### src/rtl/synth_pkg.sv
// Shared synth-engine types: packer FSM states and the default signed voice sample.
package synth_pkg;

  localparam int DEFAULT_DATA_WIDTH = 32;

  typedef enum logic [1:0] {
    PK_IDLE    = 2'd0,
    PK_COLLECT = 2'd1,
    PK_EMIT    = 2'd2
  } packer_state_t;

  typedef logic signed [DEFAULT_DATA_WIDTH-1:0] voice_sample_t;

endpackage

### src/rtl/voice_frame_packer.sv
// Gathers one sample per voice from the time-multiplexed engine and emits a
// flattened NUM_VOICES frame with a one-cycle frame_valid, once per sample_tick.
module voice_frame_packer
  import synth_pkg::*;
#(
  parameter int DATA_WIDTH = 32,
  parameter int NUM_VOICES = 8,
  parameter int MISS_W     = 8,
  localparam int IDX_W     = $clog2(NUM_VOICES)
) (
  input  logic                         clk,
  input  logic                         rst_n,
  input  logic                         sample_tick,
  output logic                         voice_req,
  input  logic                         voice_valid,
  output logic                         voice_ready,
  input  logic [IDX_W-1:0]             voice_idx,
  input  logic [DATA_WIDTH-1:0]        voice_sample,
  output logic [DATA_WIDTH*NUM_VOICES-1:0] voice_out_flat,
  output logic                         frame_valid,
  output logic                         dup_err,
  output logic [MISS_W-1:0]            miss_count,
  input  logic                         err_clr,
  output logic [1:0]                   state_dbg
);

  // Handshake: a sample transfers on a rising edge where voice_valid && voice_ready.
  // voice_ready decodes the registered state only; the producer holds idx/sample
  // stable while voice_valid && !voice_ready.

  packer_state_t               state_q, state_d;
  logic [NUM_VOICES-1:0]       mask_q, mask_hit, mask_next;
  logic [DATA_WIDTH-1:0]       buf_q [NUM_VOICES];
  logic                        pending_q;
  logic                        accept, start_frame, leave_emit, miss_inc, set_pend;

  assign state_dbg = state_q;

  always_ff @(posedge clk or negedge rst_n) begin
    if (!rst_n) state_q <= PK_IDLE;
    else        state_q <= state_d;
  end

  always_comb begin
    state_d     = state_q;
    voice_ready = 1'b0;
    accept      = 1'b0;
    start_frame = 1'b0;
    leave_emit  = 1'b0;
    miss_inc    = 1'b0;
    set_pend    = 1'b0;
    mask_hit    = NUM_VOICES'(1) << voice_idx;
    mask_next   = mask_q;
    case (state_q)
      PK_IDLE: begin
        if (sample_tick) begin
          start_frame = 1'b1;
          state_d     = PK_COLLECT;
        end
      end
      PK_COLLECT: begin
        voice_ready = 1'b1;
        accept      = voice_valid;
        if (accept) mask_next = mask_q | mask_hit;
        if (&mask_next) state_d = PK_EMIT;
        // A tick here always starts the next frame after EMIT, even when the
        // current frame happened to complete in the same cycle.
        if (sample_tick) begin
          state_d  = PK_EMIT;
          set_pend = 1'b1;
          miss_inc = ~(&mask_next);
        end
      end
      PK_EMIT: begin
        leave_emit = 1'b1;
        if (pending_q || sample_tick) begin
          start_frame = 1'b1;
          state_d     = PK_COLLECT;
        end else begin
          state_d = PK_IDLE;
        end
      end
      default: state_d = PK_IDLE;
    endcase
  end

  always_ff @(posedge clk or negedge rst_n) begin
    if (!rst_n) begin
      mask_q         <= '0;
      pending_q      <= 1'b0;
      voice_req      <= 1'b0;
      frame_valid    <= 1'b0;
      voice_out_flat <= '0;
      dup_err        <= 1'b0;
      miss_count     <= '0;
      for (int i = 0; i < NUM_VOICES; i++) buf_q[i] <= '0;
    end else begin
      voice_req   <= start_frame;
      frame_valid <= leave_emit;
      if (leave_emit) begin
        for (int i = 0; i < NUM_VOICES; i++)
          voice_out_flat[i*DATA_WIDTH +: DATA_WIDTH] <= buf_q[i];
      end
      if (start_frame) begin
        mask_q    <= '0;
        pending_q <= 1'b0;
        for (int i = 0; i < NUM_VOICES; i++) buf_q[i] <= '0;
      end else if (accept) begin
        mask_q         <= mask_next;
        buf_q[voice_idx] <= voice_sample;
      end
      if (set_pend) pending_q <= 1'b1;
      if (err_clr) begin
        dup_err    <= 1'b0;
        miss_count <= '0;
      end else begin
        if (accept && |(mask_q & mask_hit)) dup_err <= 1'b1;
        if (miss_inc && miss_count != '1) miss_count <= miss_count + MISS_W'(1);
      end
    end
  end

endmodule

### config.mk
export PLATFORM = asap7
export DESIGN_NAME = voice_frame_packer
export DESIGN_NICKNAME = d
export VERILOG_FILES = /design/src/rtl/synth_pkg.sv /design/src/rtl/voice_frame_packer.sv
export SDC_FILE = /design/constraint.sdc
export NUM_CORES = 1
export LEC_CHECK = 0
export BUFFER_PORTS_ARGS = -buffer_cell BUFx4_ASAP7_75t_R
export CAP_MARGIN = 20
export CELL_PAD_IN_SITES_DETAIL_PLACEMENT = 1
export CELL_PAD_IN_SITES_GLOBAL_PLACEMENT = 1
export CORE_ASPECT_RATIO = 1.2
export CORE_MARGIN = 3
export CORE_UTILIZATION = 48
export CORNER = TC
export CTS_BUF_LIST = BUFx8_ASAP7_75t_R BUFx16f_ASAP7_75t_R
export CTS_CLUSTER_SIZE = 8
export DETAILED_ROUTE_END_ITERATION = 12
export PLACE_DENSITY = 0.87
export SYNTH_ARGS = -nofsm -noshare
export SYNTH_HDL_FRONTEND = slang
export SYNTH_SLANG_ARGS = --single-unit
### constraint.sdc
# times in ps, capacitances in fF
create_clock -name clk -period 330 [get_ports clk]
set_clock_uncertainty 10 [all_clocks]
set_input_delay 16.5 -clock clk [delete_from_list [all_inputs] [get_ports clk]]
set_output_delay 16.5 -clock clk [all_outputs]
set_load 10 [all_outputs]
Word level (Yosys, flattened, before mapping)
Index checks and enable logic that the tools add are counted.
W data, S select, Z words.
{ "op_classes": {"n_addsub": 1, "n_lt_le_gt_ge": 2, "eq_ne": 5, "shifts": 1, "mux": 30, "bitwise_logic": 4, "reduce_logical": 14} }
{ "op_table": {"columns": ["op", "count"], "rows": [
  ["$mux W256", 2],
  ["$bwmux W256", 1],
  ["$demux W32 S3", 1],
  ["$mux W8", 7],
  ["$mux W32", 1],
  ["$mux W1", 13],
  ["$reduce_bool A2 Y1", 5],
  ["$add A8 B1 Y8 const B", 1],
  ["$and A8 B8 Y8", 1],
  ["$ne A8 B8 Y1 const B", 1],
  ["$or A8 B8 Y8", 1],
  ["$reduce_and A8 Y1", 1],
  ["$reduce_or A8 Y1", 1],
  ["$shl A1 B3 Y8 const A", 1],
  ["$mux W2", 3],
  ["$pmux W2 S3", 1],
  ["$ge A4 B4 Y1 const B", 1],
  ["$lt A4 B1 Y1 const B", 1],
  ["$not A3 Y4", 1],
  ["$reduce_and A2 Y1", 2],
  ["$logic_and A1 B1 Y1", 3],
  ["$ne A3 B3 Y1 const B", 1],
  ["$eq A2 B1 Y1 const B", 1],
  ["$eq A2 B2 Y1 const B", 1],
  ["other kinds (5)", 5]
]} }
{ "word_totals": {"regBits": 534, "inputBits": 40, "output_inout_bits": 270, "elab_cells": 73} }

Logic depth before layout (Yosys ltp)
Gate-level depths: netlist (run 1).
{ "depth": {"word_depth": 11, "ltp_mapped": 9} }

Least setup slack after synthesis (run 1)
OpenSTA, ideal clock, no wires.
{ "synth_timing": {"kind": "register to register", "start": "reg state_q[1], in the netlist state_dbg[1]", "end": "reg buf_q[234] (netlist name)", "arrival_time_ps": 279.9, "t_required_ps": 291.5, "slack_ps": 11.5, "stages_incl_launch_ff": 10, "path_buffers": 4, "synth_period_minus_slack_ps": 318.5, "path_cell_list": "DFFASRHQNx1 BUFx6f INVx4 OR3x1 BUFx6f AND2x2 OR4x1 BUFx3 BUFx6f OAI22x1"} }
{ "synth_via": {"elab_chain_cells": 3} }
{ "synth_rtl": {"columns": ["item", "line_no", "text"], "rows": [
  ["start, declared", "voice_frame_packer.sv:31", "packer_state_t state_q, state_d;"],
  ["start signal, assigned", "voice_frame_packer.sv:41", "else state_q <= state_d;"],
  ["$eq A2 B2 Y1 (tied with other cells)", "voice_frame_packer.sv:54", "case (state_q)"],
  ["$pmux W1 S2 / $mux W1 (equally long branches)", "voice_frame_packer.sv:54", null],
  ["$mux W256 / $reduce_bool A2 Y1 (equally long branches)", null, null],
  ["end signal, assigned by index", "voice_frame_packer.sv:110", "buf_q[voice_idx] <= voice_sample;"],
  ["end, declared", "voice_frame_packer.sv:33", "logic [DATA_WIDTH-1:0] buf_q [NUM_VOICES];"]
]} }
Parallel ways exist; a longest one is shown, timed or not.
A chain may end at the register's enable or synchronous reset.

Final worst setup path (run 1)
{ "layout_timing": {"start": "reg state_q[1], in the netlist state_dbg[1]", "end": "reg buf_q[31] (netlist name)"} }
The elaborated chain is that of the path after synthesis.

==> results of run 1 <==
-- logic make-up (layout without fill, tap and decap cells) --
| logic type | Yosys count | after routing | share of synthesized area |
|---|---|---|---|
| other | 1 | 534 | 0.000129 |
| DFF | 534 | 534 | 0.598 |
| AOI/OAI and AO/OA | 545 | 545 | 0.174 |
| and+or+nand+nor | 549 | 549 | 0.145 |
| buffers and inverters | 496 | 976 | 0.0818 |
-- cell usage after synthesis (all sizes together) --
| cell | number |
|---|---|
| OA31 | 1 |
| AOI21 | 12 |
| OAI21 | 9 |
| OR2 | 3 |
| DFFASRHQN | 534 |
| OR4 | 12 |
| AND4 | 5 |
| OR3 | 86 |
| OA33 | 1 |
| OAI22 | 46 |
| NAND2 | 348 |
| AO32 | 1 |
| AND2 | 7 |
| OA21 | 259 |
| TIEHI | 1 |
| NOR2 | 4 |
| AND3 | 77 |
| OR5 | 5 |
| OA211 | 138 |
| NAND3 | 2 |
| INV | 347 |
| BUF | 149 |
| AO21 | 78 |
-- metal layers --
layer,vias to the layer above,global-route usage,share of wire,routed length (µm)
M1,8309,-,-,-
M2,14325,0.218,0.30,3090
M3,1997,0.241,0.53,5350
M4,293,0.0481,0.14,1380
M5,0,0.0255,0.034,350
M6,0,0,0,0
M7,-,0,0,0
-- repair_timing --
| item | 4_1_cts | 5_1_grt |
|---|---|---|
| pin swaps | 1 | 18 |
| endpoints found under the setup margin | 7 | 133 |
| cloned | 0 | 7 |
| endpoints found under the hold margin | 808 | 1 |
| hold buffers | 135 | 1 |
| setup buffers | 3 | 21 |
-- cell usage in the layout (no fill, tap or decap), types with 2 or more instances in the layout --
cell type and instances:
OR3x1 84, AOI21x1 12, OR2x2 3, BUFx12f 5, INVx1 344, AND2x2 6, OR4x2 2, TIEHIx1 534
NAND3x2 2, BUFx2 131, AND3x2 2, OAI22x1 46, OAI21x1 9, INVx4 2, NAND2x1 339, BUFx6f 41
AND4x1 4, BUFx8 13, BUFx3 47, OA211x2 138, NOR2x1 3, BUFx10 3, DFFASRHQNx1 534, OR5x1 5
INVx8 4, OA21x2 259, OR3x2 2, AND3x1 75, OR4x1 10, BUFx16f 71, AO21x1 78, BUFx4 308
NAND2x2 9, BUFx4f 3
-- per-stage QoR --
stage	setup slack (ps)	hold WS [ps]	power, W	util
after CTS	2.13	0.0413	0.0103	0.623
after floorplan	11.5	-14.7	0.00646	-
after global placement	5.56	13.3	0.00775	0.572
after detailed placement	1.75	11.6	0.00781	0.572
final	-25.3	6.53	0.0103	0.630
after global routing	-13.2	1.69	0.0106	0.630
-- power groups by stage --
stage / sequential [W] / clock (W) / combinational [W]
2_1_floorplan: 0.00276 / 0 / 0.00370
3_3_place_gp: 0.00279 / 0 / 0.00496
3_5_place_dp: 0.00280 / 0 / 0.00501
4_1_cts: 0.00278 / 0.00239 / 0.00509
5_1_grt: 0.00282 / 0.00246 / 0.00531
6_report: 0.00279 / 0.00238 / 0.00514
-- layout make-up --
| class | instances | area, µm² | share of cell area |
|---|---|---|---|
| tie cells | 534 | 23.4 | 0.0536 |
| clock buffers | 79 | 23.9 | 0.0548 |
| clock inverters | 5 | 0.962 | 0.00221 |
| repair buffers | 545 | 55.2 | 0.127 |
| flip-flops and latches | 534 | 202 | 0.464 |
| inverters | 347 | 15.3 | 0.0351 |
| well taps | 212 | 6.18 | 0.0142 |
| multi-input cells | 1094 | 109 | 0.249 |
-- critical path, stage by stage (launching register included) --
cell and delay, ps:
DFFASRHQNx1 60, BUFx3 28, NOR2x2 12, OAI21x1 14, BUFx6f 22, BUFx16f 22, OA211x2 89, BUFx3 21
-- flip-flops by register name (all words and copies together) (netlist names) --
| name | count |
|---|---|
| voice_req | 1 |
| frame_valid | 1 |
| buf_q | 256 |
| pending_q | 1 |
| voice_out_flat | 256 |
| miss_count | 8 |
| mask_q | 8 |
| state_dbg | 2 |
| dup_err | 1 |
-- path summary, 6_finish.rpt --
path / end / slack, ps / cells past startpoint
worst max-delay path: buf_q[31] / -25 / 7
worst min-delay path: buf_q[193] / 7 / 5
worst max register to register: buf_q[31] / -25 / 7
worst min register to register: buf_q[231] / 49 / 1
max in group asynchronous: voice_out_flat[71] / 156 / 8
min in group asynchronous: voice_out_flat[194] / 16 / 7
==> results by group, run 1 <==
Power and ir drop
  – Switch Pwr: 0.00444 W
  – PD cells: between 20000 and 25000 nW/µm²
  – Logic pwr share: 0.498
  – Sw Ratio: 0.430
  – Max IR drop VDD: ~0.0062 V
  – Internal power: 0.00588 W
  – Pleak: 324 nW
  – Clk network pwr share: 0.231
  – Seq pwr share: 0.271

Synthesis
  – Synthesized instance count: ~2100
  – Synth Register Bits: roughly 530
  – Sequential fraction of the synthesis area: 0.598
  – Avg Inst Size Synth: around 0.16 µm²
  – Number of distinct library cells after synthesis: 33
  – Total of warnings raised by yosys: 1
  – Mapped Area: between 300 and 400 µm²
  – Most area-consuming cells after synthesis: DFFASRHQNx1 (60%), NAND2x1 (8.9%), OA21x2 (7.8%), OA211x2 (4.8%), INVx1 (4.4%)
  – Post-synth top area cell: DFFASRHQNx1
  – Yosys top cell area share: 0.598

Cells and area
  – # diodes: 0
  – Final Instance Area: around 440 µm²
  – Ratio of cells with drive above 1 in the final layout: 0.338
  – Fillers: approximately 4700
  – Nets: approximately 3200
  – Finished Layout Cells: around 3400
  – Area grow syn2layout: 28.9%

Run status
  – Failing checks: negative setup slack
  – Outcome: finished, violations left

Setup path
  – RR Startpoint: state_dbg[1]
  – CP arrival: around 430 ps
  – Data required time of the worst path: 407 ps
  – Crit path from: state_dbg[1]
  – Critical path class: flip-flop to flip-flop
  – Maximum fanout along the worst path: 92
  – Worst Setup Start Kind: flip-flop
  – CP Capture Type: flip-flop

Die
  – Die Y: approximately 35 µm
  – Initial Util: 0.489
  – Row count: 106
  – I/O Pins: 310
  – Die Width: between 30 and 40 µm
  – Total die area: 1060 µm²
  – Area of the core: 692 µm²

Worst hold path
  – HP Start: voice_sample[1]
  – Hold WC Path Type: input pin to flip-flop

Timing
  – Setup violators final: 70
  – Fmax: 2810 MHz
  – Hold Fails Final Rpt: 0
  – Worst-margin pin slew: about 240 ps
  – Final Slew Violations: 0
  – RSZ-0062 raised after global routing: yes
  – Setup TNS: -386 ps
  – Period minus WS final: 355 ps
  – Final worst slack: -25.3 ps
  – Slew headroom: 0.248
  – Crit share post-route: 1.08

CTS
  – Clk sinks: about 530
  – H-tree levels: 3
  – CTS buffer count: 76
  – TritonCTS clock tree: done
  – Clock Path Buffers: 3
  – Clk slew on worst S/H paths: between 10 and 15 ps
  – Clk Latency, worst-skew pair: 100 ps
  – Clock root cell: BUFx8

Global routing
  – First-pass GRT wire length: about 15000 µm
  – Total global routing overflow: 0
  – Vias in the first global route: 23057
  – Pin count of the biggest net entering global routing: between 90 and 100
  – Gr usage total: 0.110

Route
  – WL/cell: between 3 and 4 µm
  – 1st-pass router iterations: 4
  – DRT iter0 DRCs: approximately 560
  – DRC Markers: 0
  – Detailed-route via count: approximately 25000
  – Routed wire length: between 10000 and 15000 µm
  – Detail Route Antenna Nets: 0
  – Vias/cell: 7.44

Placed design
  – Placer Congestion: 0.591
  – Post-Place Cells: about 3100
  – Placed cell areas: 396 µm²
  – Hpwl dp: 6550 µm
  – Port bufs: roughly 310

Job
  – MaxCap Viol Count: 0
No activity file was read; power rests on OpenSTA's default activity.
==> run 2, diff against run 1 <==
CORE_MARGIN = 1   (was 3)
==> results by group, run 2 (synthesis gave the netlist of run 1 again) <==
Route
  – 1st-pass router iterations: 4 (unchanged)
  – Routed wire length: 9200 µm (was 10200 µm)
  – WL/cell: 2.78 µm (was 3.04 µm)
  – DR WL M4: 1110 µm (was 1380 µm)
  – Routed wl M3: 4940 µm (was 5350 µm)
  – Detailed-route via count: 24626 (was 24924)
  – DRC Markers: 0 (unchanged)
  – Detail Route Antenna Nets: 0 (unchanged)
  – Top sig layer: M5 (unchanged)
  – Vias/cell: 7.44 (about the same)
  – DRT iter0 DRCs: 761 (was 557)
  – WL M2: 2860 µm (was 3090 µm)

Die
  – I/O Pins: 310 (unchanged)
  – Die Y: 31.1 µm (was 35.1 µm)
  – Die Width: 26.2 µm (was 30.2 µm)
  – Row count: 107 (was 106)
  – Initial Util: 0.484 (was 0.489)
  – Total die area: 815 µm² (was 1060 µm²)
  – Area of the core: 699 µm² (was 692 µm²)

Setup path
  – Slowest CP cell: DFFASRHQNx1 (was OA211x2)
  – R2R Setup Slk: -76 ps (was -25 ps)
  – CP arrival: 467 ps (was 432 ps)
  – Crit path cell chain: BUFx3 > AND2x2 > BUFx24 > NAND2x1 > OA21x2 (was BUFx3 > NOR2x2 > OAI21x1 > BUFx6f > BUFx16f > OA211x2 > BUFx3)
  – Maximum fanout along the worst path: 141 (was 92)
  – Worst Path Buf+Inv: 2 (was 4)
  – Worst path top cell family by delay: simple AND/OR/NAND/NOR gates (was compound AO/OA/AOI/OAI gates)
  – CP Capture Type: flip-flop (unchanged)
  – Critical path class: flip-flop to flip-flop (unchanged)
  – RR Startpoint: state_dbg[0] (was state_dbg[1])
  – Data required time of the worst path: 391 ps (was 407 ps)
  – CP peak stage delay: 69 ps (was 89 ps)
  – Worst Setup Start Kind: flip-flop (unchanged)
  – Crit path from: state_dbg[0] (was state_dbg[1])

CTS
  – TritonCTS clock tree: done (unchanged)
  – CTS buffer count: 76 (unchanged)
  – Clk slew on worst S/H paths: 10 ps (about the same)
  – Clock root cell: BUFx8 (unchanged)
  – Clock Path Buffers: 3 (unchanged)
  – H-tree levels: 3 (unchanged)
  – Clk sinks: 534 (unchanged)
  – Clk Latency, worst-skew pair: 97 ps (was 100 ps)

Global routing
  – First-pass GRT wire length: 13500 µm (was 14600 µm)
  – Pin count of the biggest net entering global routing: 142 (was 96)
  – Total global routing overflow: 0 (unchanged)
  – Vias in the first global route: 22694 (was 23057)
  – Gr usage total: 0.131 (was 0.110)

Cells and area
  – Fin util: 0.616 (was 0.630)
  – # diodes: 0 (unchanged)
  – Commonest non-fill, non-tap cells in the layout: DFFASRHQNx1 (534), TIEHIx1 (534), INVx1 (344), NAND2x1 (343), BUFx4 (310) (was DFFASRHQNx1 (534), TIEHIx1 (534), INVx1 (344), NAND2x1 (339), BUFx4 (308))
  – Finished Layout Cells: 3309 (was 3350)
  – Ratio of cells with drive above 1 in the final layout: 0.326 (was 0.338)
  – Nets: 3132 (was 3172)
  – Registers with the most flip-flops: buf_q: 256 flops, voice_out_flat: 256 flops (unchanged)
  – Fillers: 4716 (was 4733)
  – Area grow syn2layout: 27.3% (was 28.9%)

Placed design
  – Hpwl dp: 5800 µm (was 6550 µm)
  – Placer Congestion: 0.584 (was 0.591)
  – Port bufs: 309 (unchanged)
  – Post-Place Cells: 3090 (was 3103)

Timing
  – Final Slew Violations: 54 (was 0)
  – Period minus WS final: 406 ps (was 355 ps)
  – Fmax: 2460 MHz (was 2810 MHz)
  – RSZ-0062 raised after global routing: yes (unchanged)
  – Final worst slack: -76.0 ps (was -25.3 ps)
  – Hold Fails Final Rpt: 0 (unchanged)
  – Worst-margin pin slew: 361 ps (was 241 ps)
  – Setup violators final: 69 (was 70)
  – Crit share post-route: 1.23 (was 1.08)
  – Slew headroom: -0.128 (was 0.248)

Worst hold path
  – HP Start: voice_sample[23] (was voice_sample[1])
  – Hold WC Path Type: input pin to flip-flop (unchanged)

Power and ir drop
  – Max IR drop VDD: 0.00638 V (was 0.00617 V)
  – PD cells: 23700 nW/µm² (about the same)
  – Pleak: 313 nW (was 324 nW)

Job
  – MaxCap Viol Count: 0 (unchanged)

Run status
  – Failing checks: max-slew violations, negative setup slack (was negative setup slack)
  – Outcome: finished, violations left (unchanged)
-- run 2: cell count changes in the layout (fill, tap and decap cells not counted), sizes merged --
cell / before / now
BUF: 624 / 582
OA31: 1 / 2
NAND2: 348 / 350
INV: 351 / 348
CKINVDC: 1 / 0
-- run 2: report_power, final --
part           total [W]  internal [W]  switching [W]  leakage [nW]
logic            0.00504       0.00181        0.00323           189
registers        0.00279       0.00251       0.000278          85.6
clock network    0.00235       0.00154       0.000813          38.4
total             0.0102       0.00586        0.00432           313
-- run 2: final cells by class --
| type | instances | area [µm²] | area share |
|---|---|---|---|
| Clock buffer | 80 | 24.2 | 0.0562 |
| Tie cell | 534 | 23.4 | 0.0542 |
| Clock inverter | 1 | 0.146 | 0.000339 |
| Sequential cell | 534 | 202 | 0.470 |
| Tap cell | 214 | 6.24 | 0.0145 |
| Multi-Input combinational cell | 1097 | 109 | 0.253 |
| Timing Repair Buffer | 502 | 50.3 | 0.117 |
| Inverter | 347 | 15.3 | 0.0354 |
-- run 2: path summary, 6_finish.rpt --
check	cells past startpoint	endpoint
min in group asynchronous	6	buf_q[55]
max	5	voice_out_flat[89]
min	4	buf_q[183]
max reg2reg	5	voice_out_flat[89]
max in group asynchronous	8	buf_q[177]
min reg2reg	1	buf_q[233]
-- run 2: routing by layer --
metal	vias up	GRT usage
M1	8231	-
M2	14110	0.283
M3	2004	0.294
M4	281	0.0309
M5	0	0.0313
M6	0	0
M7	-	0
-- run 2: through the flow --
| step | worst slack, ps | instance area [µm²] | hold slack, ps | power, W | TNS [ps] |
|---|---|---|---|---|---|
| 2_1_floorplan | 11.5 | 362 | -14.7 | 0.00646 | 0 |
| 3_3_place_gp | 7.26 | 394 | 19.8 | 0.00765 | 0 |
| 3_5_place_dp | 2.64 | 394 | 21.0 | 0.00771 | 0 |
| 4_1_cts | 0.234 | 427 | 0.126 | 0.0101 | 0 |
| 5_1_grt | -6.03 | 431 | 2.57 | 0.0104 | -44.1 |
| 6_report | -76.0 | 431 | 6.64 | 0.0102 | -2453 |
-- run 2: timing repair --
item	CTS	global route
hold buffers	116	0
hold endpoints to repair	733	0
setup buffers	1	13
cloned	0	8
pin swaps	2	12
setup endpoints to repair	1	132
-- run 2: worst min-delay path, cell delays in order --
cell	delay (ps)
BUFx2	15
BUFx4	24
BUFx2	32
OA211x2	37
==> run 3, diff against run 2 <==
BUFFER_PORTS_ARGS = -buffer_cell BUFx2_ASAP7_75t_R   (was -buffer_cell BUFx4_ASAP7_75t_R)
==> results by group, run 3 (synthesis gave the netlist of run 1 again) <==
Power and ir drop
  – Max IR drop VDD: 0.00613 V (was 0.00638 V)
  – Pleak: 304 nW (was 313 nW)
  – PD cells: 23200 nW/µm² (was 23700 nW/µm²)

CTS
  – TritonCTS clock tree: done (unchanged)
  – CTS buffer count: 76 (unchanged)
  – Clk sinks: 534 (unchanged)
  – Clock root cell: BUFx8 (unchanged)
  – Clock Path Buffers: 3 (unchanged)
  – H-tree levels: 3 (unchanged)
  – Clk slew on worst S/H paths: 10 ps (about the same)
  – Clk Latency, worst-skew pair: 100 ps (was 97 ps)

Timing
  – Worst-margin pin slew: 220 ps (was 361 ps)
  – RSZ-0062 raised after global routing: yes (unchanged)
  – Fmax: 2970 MHz (was 2460 MHz)
  – Crit share post-route: 1.02 (was 1.23)
  – Final Slew Violations: 0 (was 54)
  – Setup TNS: -40.8 ps (was -2453 ps)
  – Hold Fails Final Rpt: 0 (unchanged)
  – Period minus WS final: 337 ps (was 406 ps)
  – Setup violators final: 11 (was 69)
  – Slew headroom: 0.313 (was -0.128)
  – Final worst slack: -7.04 ps (was -76.0 ps)

Cells and area
  – Nets: 3168 (was 3132)
  – Multi-input gate area: 109 µm² (about the same)
  – Ratio of cells with drive above 1 in the final layout: 0.338 (was 0.326)
  – Commonest non-fill, non-tap cells in the layout: DFFASRHQNx1 (534), TIEHIx1 (534), BUFx2 (448), INVx1 (344), NAND2x1 (334) (was DFFASRHQNx1 (534), TIEHIx1 (534), INVx1 (344), NAND2x1 (343), BUFx4 (310))
  – Fillers: 4759 (was 4716)
  – Final Instance Area: 426 µm² (was 431 µm²)
  – # diodes: 0 (unchanged)
  – Registers with the most flip-flops: buf_q: 256 flops, voice_out_flat: 256 flops (unchanged)
  – Area grow syn2layout: 26.0% (was 27.3%)
  – Register Area: 202 µm² (unchanged)

Die
  – Area of the core: 699 µm² (unchanged)
  – Die Y: 31.1 µm (unchanged)
  – Row count: 107 (unchanged)
  – Die Width: 26.2 µm (unchanged)
  – Total die area: 815 µm² (unchanged)
  – I/O Pins: 310 (unchanged)
  – Initial Util: 0.484 (unchanged)

Route
  – Vias/cell: 7.49 (was 7.44)
  – DRT iter0 DRCs: 669 (was 761)
  – Routed wire length: 9410 µm (was 9200 µm)
  – Detailed-route via count: 25065 (was 24626)
  – 1st-pass router iterations: 4 (unchanged)
  – Detail Route Antenna Nets: 0 (unchanged)
  – WL/cell: 2.81 µm (was 2.78 µm)
  – DRC Markers: 0 (unchanged)

Worst hold path
  – HP Start: voice_idx[1] (was voice_sample[23])
  – Worst Hold Depth: 5 (was 4)
  – Hold WC Path Type: input pin to flip-flop (unchanged)
  – Hold Path End: mask_q[6] (was buf_q[183])

Global routing
  – Total global routing overflow: 0 (unchanged)
  – Gr usage total: 0.135 (was 0.131)
  – Vias in the first global route: 23058 (was 22694)
  – First-pass GRT wire length: 13900 µm (was 13500 µm)
  – Pin count of the biggest net entering global routing: 123 (was 142)

Run status
  – Failing checks: negative setup slack (was max-slew violations, negative setup slack)
  – Outcome: finished, violations left (unchanged)

Placed design
  – Pre-CTS setup slack: -14.1 ps (was 2.64 ps)
  – Placed cell areas: 386 µm² (was 394 µm²)
  – Port bufs: 309 (unchanged)
  – Hpwl dp: 5830 µm (was 5800 µm)
  – Placer Congestion: 0.596 (was 0.584)

Setup path
  – Data required time of the worst path: 393 ps (was 391 ps)
  – R2R Setup Slk: -7 ps (was -76 ps)
  – CP Capture Type: flip-flop (unchanged)
  – Critical path class: flip-flop to flip-flop (unchanged)
  – Worst R2R End: buf_q[189] (was voice_out_flat[89])
  – Maximum fanout along the worst path: 36 (was 141)
  – Worst Setup Start Kind: flip-flop (unchanged)
  – CP arrival: 400 ps (was 467 ps)
  – Worst r2r path cells: 7 (was 5)
  – RR Startpoint: state_dbg[1] (was state_dbg[0])

Job
  – MaxCap Viol Count: 0 (unchanged)
==> run 3: cell type report <==
cell class / count / area share
tie: 534 / 0.0548
clock buffer: 80 / 0.0568
multi-input combinational: 1095 / 0.256
clock inverter: 4 / 0.00246
sequential: 534 / 0.475
tap: 214 / 0.0146
timing repair buffer: 540 / 0.105
inverter: 347 / 0.0358
==> run 3: worst max-delay path by stage <==
| stage | startpoint | end | slack, ps | depth (start not counted) |
|---|---|---|---|---|
| finish | state_dbg[1] | buf_q[189] | -7 | 7 |
| detailed placement | miss_count[3] | miss_count[2] | -14 | 6 |
| floorplan | state_dbg[1] | buf_q[234] | 12 | 9 |
| global placement | miss_count[3] | miss_count[2] | -9 | 6 |
| CTS | miss_count[3] | miss_count[1] | 0.2 | 7 |
| global route | state_dbg[1] | buf_q[182] | -9 | 7 |
==> run 3: report_power, final <==
group / internal [W] / total [W] / switching (W) / leakage (nW)
Sequential: 0.00251 / 0.00279 / 0.000282 / 85.6
Clock: 0.00155 / 0.00240 / 0.000848 / 39.2
Combinational: 0.00147 / 0.00472 / 0.00324 / 179
==> run 3: worst max-delay path, cell delays in order, from the launching register on <==
cell,delay [ps]
DFFASRHQNx1,70
INVx4,11
OR3x2,46
BUFx6f,25
OR4x1,41
BUFx10,31
NAND2x1,23
OA211x2,30
==> run 3: metrics by stage <==
stage / total power [W] / instances / utilization / hold slack [ps]
after global placement: 0.00732 / 3097 / 0.552 / 24.3
after CTS: 0.00984 / 3332 / 0.605 / 1.48
final: 0.00991 / 3348 / 0.610 / 6.41
after detailed placement: 0.00738 / 3097 / 0.552 / 26.2
after global routing: 0.0101 / 3348 / 0.610 / 3.61
after floorplan: 0.00646 / 2658 / - / -14.7
==> run 3: what timing repair did <==
action | in CTS | in global routing
pin swaps | 6 | 10
setup buffers | 9 | 11
cloned | 1 | 5
endpoints found under the setup margin | 34 | 114
hold buffers | 141 | 0
hold endpoints to repair | 777 | 0
==> run 3: layer usage <==
| layer | routed length, µm | share of wire | global-route usage |
|---|---|---|---|
| M3 | 5110 | 0.54 | 0.305 |
| M4 | 1050 | 0.11 | 0.0323 |
| M7 | 0 | 0 | 0 |
| M5 | 256 | 0.027 | 0.0273 |
| M2 | 2980 | 0.32 | 0.291 |
| M6 | 0 | 0 | 0 |
